[config.mk]
export PLATFORM = ihp-sg13g2
export DESIGN_NAME = cache_refill_arbiter
export DESIGN_NICKNAME = d
export VERILOG_FILES = /design/src/rtl/cpu_mem_pkg.sv /design/src/rtl/cache_refill_arbiter.sv
export SDC_FILE = /design/constraint.sdc
export NUM_CORES = 1
export LEC_CHECK = 0
export ABC_AREA = 0
export BUFFER_PORTS_ARGS = -buffer_cell sg13g2_buf_4
export CELL_PAD_IN_SITES_DETAIL_PLACEMENT = 1
export CELL_PAD_IN_SITES_GLOBAL_PLACEMENT = 2
export CORE_UTILIZATION = 19
export CTS_CLUSTER_SIZE = 6
export DETAILED_ROUTE_END_ITERATION = 10
export HOLD_SLACK_MARGIN = 0.12
export MAX_ROUTING_LAYER = Metal4
export PLACE_DENSITY_LB_ADDON = 0.1
export SLEW_MARGIN = 30
export SYNTH_ARGS = -nofsm -noshare
export SYNTH_HDL_FRONTEND = slang
export SYNTH_SLANG_ARGS = --single-unit
[constraint.sdc]
create_clock -name clock -period 1 [get_ports clock]
set_input_delay 0.1 -clock clock [delete_from_list [all_inputs] [get_ports clock]]
set_output_delay 0.1 -clock clock [all_outputs]
set_load 0.05 [all_outputs]
[src/rtl/cpu_mem_pkg.sv]
// Shared definitions for the CPU-side memory path: refill FSM states,
// refill owner encoding and the default burst length.
package cpu_mem_pkg;

  localparam int unsigned DEFAULT_BURST_LEN = 4;

  typedef enum logic [1:0] {
    ST_IDLE  = 2'd0,
    ST_BURST = 2'd1,
    ST_DONE  = 2'd2
  } arb_state_e;

  typedef enum logic {
    OWN_I = 1'b0,
    OWN_D = 1'b1
  } arb_owner_e;

endpackage

[src/rtl/cache_refill_arbiter.sv]
// Arbitrates I-cache refills and D-cache refills/writebacks onto a single
// burst memory port, round-robin on ties, one-cycle done pulse per burst.
module cache_refill_arbiter
  import cpu_mem_pkg::*;
#(
  parameter  int unsigned BURST_LEN = DEFAULT_BURST_LEN,
  localparam int unsigned BW        = $clog2(BURST_LEN),
  localparam int unsigned LW        = 30 - BW
) (
  input  logic          clock,
  input  logic          reset,
  input  logic          ic_req,
  input  logic [31:0]   ic_addr,
  input  logic          dc_req,
  input  logic          dc_we,
  input  logic [31:0]   dc_addr,
  input  logic [31:0]   dc_wdata,
  output logic          mem_req,
  output logic          mem_we,
  output logic [31:0]   mem_addr,
  output logic [31:0]   mem_wdata,
  input  logic          mem_ready,
  input  logic [31:0]   mem_rdata,
  output logic [BW-1:0] beat,
  output logic [31:0]   rdata,
  output logic          ic_rvalid,
  output logic          dc_rvalid,
  output logic          ic_done,
  output logic          dc_done,
  output logic          cache_stall
);

  arb_state_e    state_q, state_d;
  arb_owner_e    owner_q, owner_d;
  logic [BW-1:0] beat_q, beat_d;
  logic [LW-1:0] line_q, line_d;
  logic          armed_q, armed_d;
  logic          wr_burst;
  logic          unused_addr_lsbs;

  assign unused_addr_lsbs = ^{ic_addr[1+BW:0], dc_addr[1+BW:0]};

  always_ff @(posedge clock or negedge reset) begin
    if (!reset) begin
      state_q <= ST_IDLE;
      owner_q <= OWN_I;
      beat_q  <= '0;
      line_q  <= '0;
      armed_q <= 1'b0;
    end else begin
      state_q <= state_d;
      owner_q <= owner_d;
      beat_q  <= beat_d;
      line_q  <= line_d;
      armed_q <= armed_d;
    end
  end

  // armed_q keeps the FSM frozen on the first edge after reset release.
  always_comb begin
    state_d = state_q;
    owner_d = owner_q;
    beat_d  = beat_q;
    line_d  = line_q;
    armed_d = 1'b1;
    if (armed_q) begin
      unique case (state_q)
        ST_IDLE: begin
          if (ic_req || dc_req) begin
            owner_d = (dc_req && (!ic_req || owner_q == OWN_I)) ? OWN_D : OWN_I;
            line_d  = (owner_d == OWN_D) ? dc_addr[31:2+BW] : ic_addr[31:2+BW];
            beat_d  = '0;
            state_d = ST_BURST;
          end
        end
        ST_BURST: begin
          if (mem_ready) begin
            beat_d = beat_q + 1'b1;
            if (beat_q == BW'(BURST_LEN - 1)) state_d = ST_DONE;
          end
        end
        ST_DONE: state_d = ST_IDLE;
        default: state_d = ST_IDLE;
      endcase
    end
  end

  assign wr_burst = (owner_q == OWN_D) && dc_we;

  always_comb begin
    mem_req   = 1'b0;
    mem_we    = 1'b0;
    ic_rvalid = 1'b0;
    dc_rvalid = 1'b0;
    ic_done   = 1'b0;
    dc_done   = 1'b0;
    case (state_q)
      ST_BURST: begin
        mem_req = 1'b1;
        mem_we  = wr_burst;
        if (mem_ready && !wr_burst) begin
          ic_rvalid = (owner_q == OWN_I);
          dc_rvalid = (owner_q == OWN_D);
        end
      end
      ST_DONE: begin
        ic_done = (owner_q == OWN_I);
        dc_done = (owner_q == OWN_D);
      end
      default: ;
    endcase
  end

  assign mem_addr    = {line_q, beat_q, 2'b00};
  assign mem_wdata   = dc_wdata;
  assign rdata       = mem_rdata;
  assign beat        = beat_q;
  assign cache_stall = ic_req | dc_req | (state_q != ST_IDLE);

endmodule

==> results of run 1 <==
-- kinds of logic (layout without fill, tap and decap cells) --
group	after synthesis	count (layout)	share of synthesized area (%)
buf+inv	144	249	27.0
flops	34	34	44.3
compound gates	37	37	13.2
other cells	2	3	0.386
simple gates	56	56	15.2
-- registers in the layout, summed over array words and instances, names as in the netlist --
signal / count
beat: 2
owner_q: 1
state_q: 2
armed_q: 1
line_q: 28
-- path summary, 6_finish.rpt --
path                                         from                     end  slack, ps  depth (start not counted)
setup / recovery           state_q[0]$_DFFE_PN0P_               dc_rvalid         10                          5
hold / removal                        dc_addr[29]  line_q[25]$_DFFE_PN0P_        140                          3
setup reg to reg           state_q[0]$_DFFE_PN0P_  line_q[12]$_DFFE_PN0P_         70                          4
hold reg to reg             line_q[2]$_DFFE_PN0P_   line_q[2]$_DFFE_PN0P_        300                          2
max in group asynchronous                   reset  line_q[27]$_DFFE_PN0P_        600                          2
min in group asynchronous                   reset  line_q[17]$_DFFE_PN0P_        150                          1
-- layout make-up --
cell class                 instances  share of cell area, %
timing repair buffer             173                   42.4
sequential                        34                   28.5
multi-input combinational         93                   18.8
inverter                          61                   5.67
clock buffer                       9                   3.63
clock inverter                     6                  0.558
tie                                3                  0.372
-- metrics by stage --
| step | hold WS (ps) | std cells | utilization [%] | setup slack [ps] |
|---|---|---|---|---|
| after detailed placement | 200 | 328 | 26.2 | -13.2 |
| after floorplan | 197 | 274 | - | -52.8 |
| after global placement | 200 | 328 | 26.2 | 14.2 |
| final | 140 | 379 | 30.7 | 15.0 |
| after global routing | 128 | 379 | 30.7 | -63.0 |
| after CTS | 129 | 373 | 30.2 | 2.30 |
-- power breakdown --
part           total, W  switching, W  internal [W]
logic           0.00329       0.00190       0.00140
registers       0.00287      0.000244       0.00262
clock network   0.00111      0.000430      0.000678
total           0.00727       0.00257       0.00470
-- timing repair --
item,CTS,global route
setup endpoints to repair,14,17
endpoints found under the hold margin,28,0
cloned,0,0
setup buffers,2,6
hold buffers,28,0
gates resized for setup,7,10
pin swaps,1,6
-- routing by layer --
metal | vias to the layer above | GRT usage (%) | share of wire, %
Metal1 | 1086 | - | -
Metal3 | 26 | 9.01 | 48
Metal4 | 0 | 0.542 | 2.0
Metal5 | - | - | 0
Metal2 | 921 | 11.7 | 50
-- synthesized netlist by cell type --
master | instances | area share (%)
a21o_1 | 2 | 0.68
a21oi_1 | 2 | 0.48
a221oi_1 | 28 | 11
and2_1 | 2 | 0.48
and3_1 | 1 | 0.34
and4_1 | 1 | 0.39
buf_1 | 74 | 14
buf_2 | 4 | 0.97
buf_4 | 1 | 0.39
buf_8 | 4 | 2.5
dfrbpq_1 | 34 | 44
inv_1 | 61 | 8.8
nand2_1 | 2 | 0.39
nand2b_1 | 4 | 0.97
nand3_1 | 5 | 1.2
nor2_1 | 1 | 0.19
nor2_2 | 1 | 0.29
nor2b_1 | 4 | 0.97
nor3_1 | 5 | 1.2
nor4_1 | 28 | 8.1
o21ai_1 | 5 | 1.2
or2_1 | 1 | 0.24
or4_1 | 1 | 0.39
tiehi | 1 | 0.19
tielo | 1 | 0.19
-- worst max-delay path, stage by stage (launching register included) --
cell	delay [ps]
dfrbpq_2	200
buf_8	80
nor2b_2	120
nand2_2	70
nor3_2	120
buf_8	110
==> results.cfg, run 1 <==
[critical_path]
start_kind = flop
path_max_fanout = 5
arrival_ps = 890
required_ps = 900
critical_path_class = reg2out
worstSetupEndpointType = primary output

[global_routing]
grt_pass1_wl_um = 17400
antenna_found_initial = 0
overflow = 0
grt_max_degree = 9
grt_pass1_vias = 2446
groute.usage.overall_pct = 7.26

[clocking]
cts_tree = done
cts_root_buf = buf_8
cts.sinks = 34
cts_buffers = 9
htree_num_levels = 3
clock_path_buffers = 2
clk_pin_slew_ps = 30
clk_latency_ps = 170

[synth]
synth_cells = 273
ys.warnings.count = 1
synth_cell_type_count = 25
netlist_area_um2 = 3760
ys_ff_latch = 34
ys_seq_area_share_pct = 44.3
syn_area_per_cell_um2 = 13.8

[timing]
final_max_slew_viol_count = 0
period_share_pct = 98.5
slew_headroom_pct = 92.7
hold_viol = 0
rsz0062_at_grt = true
period_minus_slack_ps = 985
worst_slew_pin_slew_ps = 183
fmax_mhz = 1020
drv_fanout = 0
setup-tns-final_ps = 0
setup_viol = 0
finClkSkew_ps = 1.45

[finish]
flow.area_growth_from_synthesis_pct = 55.7
seqCellArea_um2 = 1670
drive_gt1_share_pct = 38.5
layout_commonest_cell = buf_4
fin_nets = 509
layout_common_cells = buf_4, inv_1, dfrbpq_1
final_area_um2 = 5850
multiInputGateArea_um2 = 1100
fillCellCount = 1372
antenna_cells = 0

[flow_run]
cap_violations = 0

[floorplanning]
fp.dieArea_um2 = 30900
tap_cells = 0
die_h_um = 176
coreArea_um2 = 19100
fp.dieW_um = 176
num_rows = 36
initial_core_util_pct = 19.7
io_pins = 239

[route]
drtIter0Drc = 74
via_count = 2033
wl_um = 11700
viasPerCell = 5.36
wl_metal2_um = 5830
remaining_drc_errors = 0
wl_per_cell_um = 30.9
ant_nets = 0
wl_metal4_um = 239
wl_metal3_um = 5620
drt_pre_antenna_iters = 4

[status]
status = completed

[placement]
dp_hpwl_um = 9360
numPortBuffers = 100
place_area_um2 = 5000
place_congestion = 0.639

[pwr]
fin_total_pwr_w = 0.00727
ir_drop_v = 0.0352
leakage_nw = 849
power_density_nw_per_um2 = 1240

[worst_hold_path]
min_path_type = in2reg
(Power assumes the default switching activity.)
==> run 2: changes to the inputs <==
- CORE_MARGIN: not set -> 20
==> run 2 against run 1 <==
  * Combinational power grew 1%
  * Largest power group unchanged
  * Clock skew grew 1.8 ps
  * Routed wire length grew 3.2%
  * Global-route usage shrank 0.25 points
  * First-iteration DRC count shrank 23%
  * Non-clock buffer count shrank 5
  * Critical path depth is the same
  * Hold slack lost 1.4 ps
  * Register-to-register slack lost 20 ps
  * Clock power is essentially flat
  * Critical endpoint unchanged
==> results.cfg, run 2 (same netlist as run 1, synthesis figures left out) <==
[clocking]
cts_buffers = 9
htree_num_levels = 3
cts.sinks = 34
clock_path_buffers = 2
clk_latency_ps = 170
cts_root_buf = buf_8
cts_tree = done
clk_pin_slew_ps = 30

[route]
wl_um = 12100
wl_metal3_um = 6120
viasPerCell = 5.41
wl_metal4_um = 138
wl_per_cell_um = 32.3
ant_nets = 0
remaining_drc_errors = 0
drt_pre_antenna_iters = 4
wl_metal2_um = 5820
topRoutingLayerUsed = Metal4
via_count = 2022
drtIter0Drc = 57

[global_routing]
antenna_found_initial = 0
grt_max_degree = 9
grt_pass1_vias = 2413
overflow = 0
grt_pass1_wl_um = 17900
groute.usage.overall_pct = 7.01

[critical_path]
worstSetupEndpointType = primary output
path_max_fanout = 3
path_cells = buf_8 > nor2b_2 > nand2_2 > nor3_2 > buf_8
cpPeakStageDelay_ps = 210
path_buf_inv = 2
path_depth = 5
path_common_cell = buf_8
critPathSlowestCell = dfrbpq_2
required_ps = 900
critical_path_class = reg2out
r2r_cells = 6
arrival_ps = 870
critical_path.top_delay_family = simple AND/OR/NAND/NOR gates
start_kind = flop

[pwr]
fin_total_pwr_w = 0.00731
ir_drop_v = 0.0194
leakage_nw = 850
power_density_nw_per_um2 = 1240

[timing]
final_max_slew_viol_count = 0
finClkSkew_ps = 3.24
hold_viol = 0
period_minus_slack_ps = 973
setup-tns-final_ps = 0
rsz0062_at_grt = true
drv_fanout = 0
setup_viol = 0
slew_headroom_pct = 90.0
fmax_mhz = 1030
period_share_pct = 97.3
worst_slew_pin_slew_ps = 251

[finish]
regMostFlops = line_q
layout_commonest_cell = buf_4
drive_gt1_share_pct = 40.1
largest_reg_flops = 28
flow.area_growth_from_synthesis_pct = 57.1
layout_common_cells = buf_4, inv_1, dfrbpq_1
final_core_util_pct = 31.0
fin_nets = 504
seqCellArea_um2 = 1670
fillCellCount = 1358
antenna_cells = 0
multiInputGateArea_um2 = 1170

[placement]
place_congestion = 0.692
numPortBuffers = 100
dp_hpwl_um = 9710

[floorplanning]
fp.dieArea_um2 = 32600
die_h_um = 181
tap_cells = 0
num_rows = 36
coreArea_um2 = 19100
fp.dieW_um = 181
io_pins = 239
initial_core_util_pct = 19.7

[worst_hold_path]
min_path_type = in2reg
hold_depth = 3

[flow_run]
cap_violations = 0

[status]
status = completed
==> run 2: cell count changes in the layout (fill, tap and decap cells not counted) <==
| cell | delta |
|---|---|
| a21o_1 | -1 |
| a21o_2 | +1 |
| buf_1 | -4 |
| buf_2 | -4 |
| buf_4 | +1 |
| buf_8 | +1 |
| dfrbpq_1 | +1 |
| dfrbpq_2 | -1 |
| dlygate4sd3_1 | +1 |
| nor4_1 | -6 |
| nor4_2 | +6 |
==> run 2: stage by stage <==
stage          instance area, um^2  setup slack [ps]  hold slack (ps)  cells
6_report                      5910              26.6              139    374
3_5_place_dp                  4930             -2.64              200    322
4_1_cts                       5690             -5.02              129    368
5_1_grt                       5910             -41.1              130    374
2_1_floorplan                 3780             -52.8              197    274
3_3_place_gp                  4930              19.9              200    322
==> run 2: final timing paths <==
check                                        from                endpoint  slack [ps]
hold reg to reg            line_q[15]$_DFFE_PN0P_  line_q[15]$_DFFE_PN0P_         300
setup reg to reg           state_q[0]$_DFFE_PN0P_  line_q[24]$_DFFE_PN0P_          50
max in group asynchronous                   reset     owner_q$_DFFE_PN0P_         180
setup / recovery           state_q[0]$_DFFE_PN0P_               dc_rvalid          30
min in group asynchronous                   reset   line_q[2]$_DFFE_PN0P_         510
hold / removal                        dc_addr[26]  line_q[22]$_DFFE_PN0P_         140
==> run 2: routing by layer <==
| layer | track usage (%) | vias to the layer above |
|---|---|---|
| Metal5 | - | - |
| Metal4 | 0.246 | 0 |
| Metal3 | 9.24 | 20 |
| Metal2 | 10.9 | 931 |
| Metal1 | - | 1071 |
==> run 2: power by group <==
| part | switching, W | internal [W] |
|---|---|---|
| Combinational | 0.00192 | 0.00142 |
| Sequential | 0.000249 | 0.00262 |
| Clock | 0.000429 | 0.000678 |
| Total | 0.00260 | 0.00472 |
==> run 2: worst min-delay path, cell delays in order <==
cell and delay, ps:
buf_4 60, nor4_1 40, a221oi_1 50
==> run 2: layout make-up <==
type                       count  share of cell area, %
timing repair buffer         168                   41.8
sequential                    34                   28.3
multi-input combinational     93                   19.8
inverter                      61                   5.62
clock buffer                   9                   3.59
clock inverter                 6                  0.553
tie                            3                  0.369
==> run 2: repair_timing <==
item,4_1_cts,5_1_grt
hold buffers,28,1
endpoints found under the setup margin,17,33
setup buffers,3,6
resized for setup,6,21
pin swaps,2,7
hold endpoints to repair,28,1
==> run 3: changes to the inputs <==
- SKIP_CTS_REPAIR_TIMING: not set -> 1
- clock period: 1 -> 0.9 ns (I/O delays scaled with it)
==> run 3 against run 2 <==
  * The flow now finishes with violations (setup timing)
  * Clock skew about the same
  * Final cell count grew 2.1%
  * Register-to-register slack got worse by 50 ps
  * Via count increased by 2.5%
  * Core utilization rose by 0.23 points
  * First-iteration DRC count down 19%
  * Combinational power up 14%
  * Hold slack got worse by 30 ps
  * Die area stayed put
  * Largest power group unchanged
==> results.cfg, run 3 (same netlist as run 1, synthesis figures left out) <==
[pwr]
p_switching_w = 0.00288
pwr-share-seq_pct = 38.9
combPwrFrac_pct = 46.2
ir_drop_v = 0.00824
swShare_pct = 35.1
clockPowerShare_pct = 14.8
leakage_nw = 846
p_int_w = 0.00533
power_density_nw_per_um2 = 1380

[worst_hold_path]
min_path_type = in2reg

[finish]
layout_commonest_cell = buf_4
layoutNonFillerInstCount = 382
layout_common_cells = buf_4, inv_1, dfrbpq_1
regMostFlops = line_q
largest_reg_flops = 28
antenna_cells = 0
final_core_util_pct = 31.2
flow.area_growth_from_synthesis_pct = 58.3
fin_nets = 512
fillCellCount = 1372
drive_gt1_share_pct = 39.3

[timing]
worst_slew_pin_slew_ps = 212
fmax_mhz = 1020
drv_fanout = 0
rsz0062_at_grt = true
period_minus_slack_ps = 979
slew_headroom_pct = 91.5
finClkSkew_ps = 3.08
final_max_slew_viol_count = 0
setup_viol = 3
period_share_pct = 109
hold_viol = 0
holdWs_ps = 108
fin_ws_ps = -79.0

[critical_path]
arrival_ps = 890
required_ps = 810
path_max_fanout = 5
path_common_cell = buf_8
start_kind = flop
path_cells = buf_8 > nor2b_2 > nand2_2 > nor3_2 > buf_8
path_buf_inv = 2
cpPeakStageDelay_ps = 210
critical_path_class = reg2out
critical_path.top_delay_family = simple AND/OR/NAND/NOR gates
worstSetupEndpointType = primary output
critPathSlowestCell = dfrbpq_2

[clocking]
clk_pin_slew_ps = 30
cts_root_buf = buf_8
cts_tree = done
clock_path_buffers = 2
cts_buffers = 9
clk_latency_ps = 170
cts.sinks = 34
htree_num_levels = 3

[global_routing]
grt_util_metal2_pct = 10.5
antenna_found_initial = 0
grtUsagemetal4_pct = 0.314
grt_pass1_vias = 2352
groute.usage.overall_pct = 6.85
metal3_usage_pct = 9.06
grt_pass1_wl_um = 17300
grt_max_degree = 9
top_usage_layer = Metal2
overflow = 0

[status]
violations = setup timing
status = complete, but fails checks

[route]
wl_um = 12000
wl_per_cell_um = 31.4
drt_pre_antenna_iters = 3
viasPerCell = 5.42
ant_nets = 0
remaining_drc_errors = 0
drtIter0Drc = 46
via_count = 2072

[placement]
place_congestion = 0.673
place_inst = 334
numPortBuffers = 100
dp_hpwl_um = 9710

[floorplanning]
fp.dieW_um = 181
coreArea_um2 = 19100
fp.dieArea_um2 = 32600
initial_core_util_pct = 19.7
die_h_um = 181
tap_cells = 0
num_rows = 36
io_pins = 239

[flow_run]
cap_violations = 0
## run 3: changes by cell type in the layout (fill, tap and decap cells not counted), moves of 2 or more
cell	change
buf_1	+7
nor4_1	+6
nor4_2	-6
buf_4	-5
buf_2	+4
buf_8	+4
dlygate4sd3_1	-3
dfrbpq_1	-2
dfrbpq_2	+2
## run 3: tightest hold or removal path: stages
cell      delay [ps]
buf_4             60
inv_1             30
a221oi_1          60
## run 3: per-layer routing
layer | vias to the layer above | routed length (um)
Metal5 | - | 0
Metal4 | 0 | 117
Metal3 | 24 | 6260
Metal2 | 957 | 5630
Metal1 | 1091 | -
## run 3: worst paths after layout
| path | cells past startpoint | start | endpoint | slack [ps] |
|---|---|---|---|---|
| worst max-delay path | 5 | state_q[0]$_DFFE_PN0P_ | dc_rvalid | -80 |
| min in group asynchronous | 1 | reset | state_q[0]$_DFFE_PN0P_ | 150 |
| worst min-delay path | 3 | ic_addr[9] | line_q[5]$_DFFE_PN0P_ | 110 |
| worst max register to register | 5 | state_q[0]$_DFFE_PN0P_ | line_q[0]$_DFFE_PN0P_ | 0 |
| worst min register to register | 2 | line_q[23]$_DFFE_PN0P_ | line_q[23]$_DFFE_PN0P_ | 300 |
| max in group asynchronous | 2 | reset | line_q[22]$_DFFE_PN0P_ | 480 |
## run 3: stage by stage
stage	TNS [ps]	setup WS (ps)	total power, W	instance area, um^2
2_1_floorplan	-76.0	-76.0	0.00546	3790
3_3_place_gp	-19.8	-18.2	0.00674	5020
3_5_place_dp	-138	-16.0	0.00674	5020
4_1_cts	-762	-136	0.00801	5260
5_1_grt	-1660	-144	0.00868	5950
6_report	-148	-79.0	0.00822	5950
## run 3: layout make-up
class                      instances  area, um^2  area share (%)
clock buffer                       9         212            3.57
multi-input combinational         93        1100            18.5
clock inverter                     6        32.7           0.549
sequential                        34        1670            28.1
timing repair buffer             176        2570            43.3
tie                                3        21.8           0.366
inverter                          61         334            5.61
## run 3: power groups by stage
stage	logic [W]	clock network [W]	registers, W
3_3_place_gp	0.00353	0	0.00321
6_report	0.00380	0.00122	0.00320
2_1_floorplan	0.00131	0	0.00415
5_1_grt	0.00407	0.00134	0.00327
4_1_cts	0.00354	0.00127	0.00320
3_5_place_dp	0.00353	0	0.00321
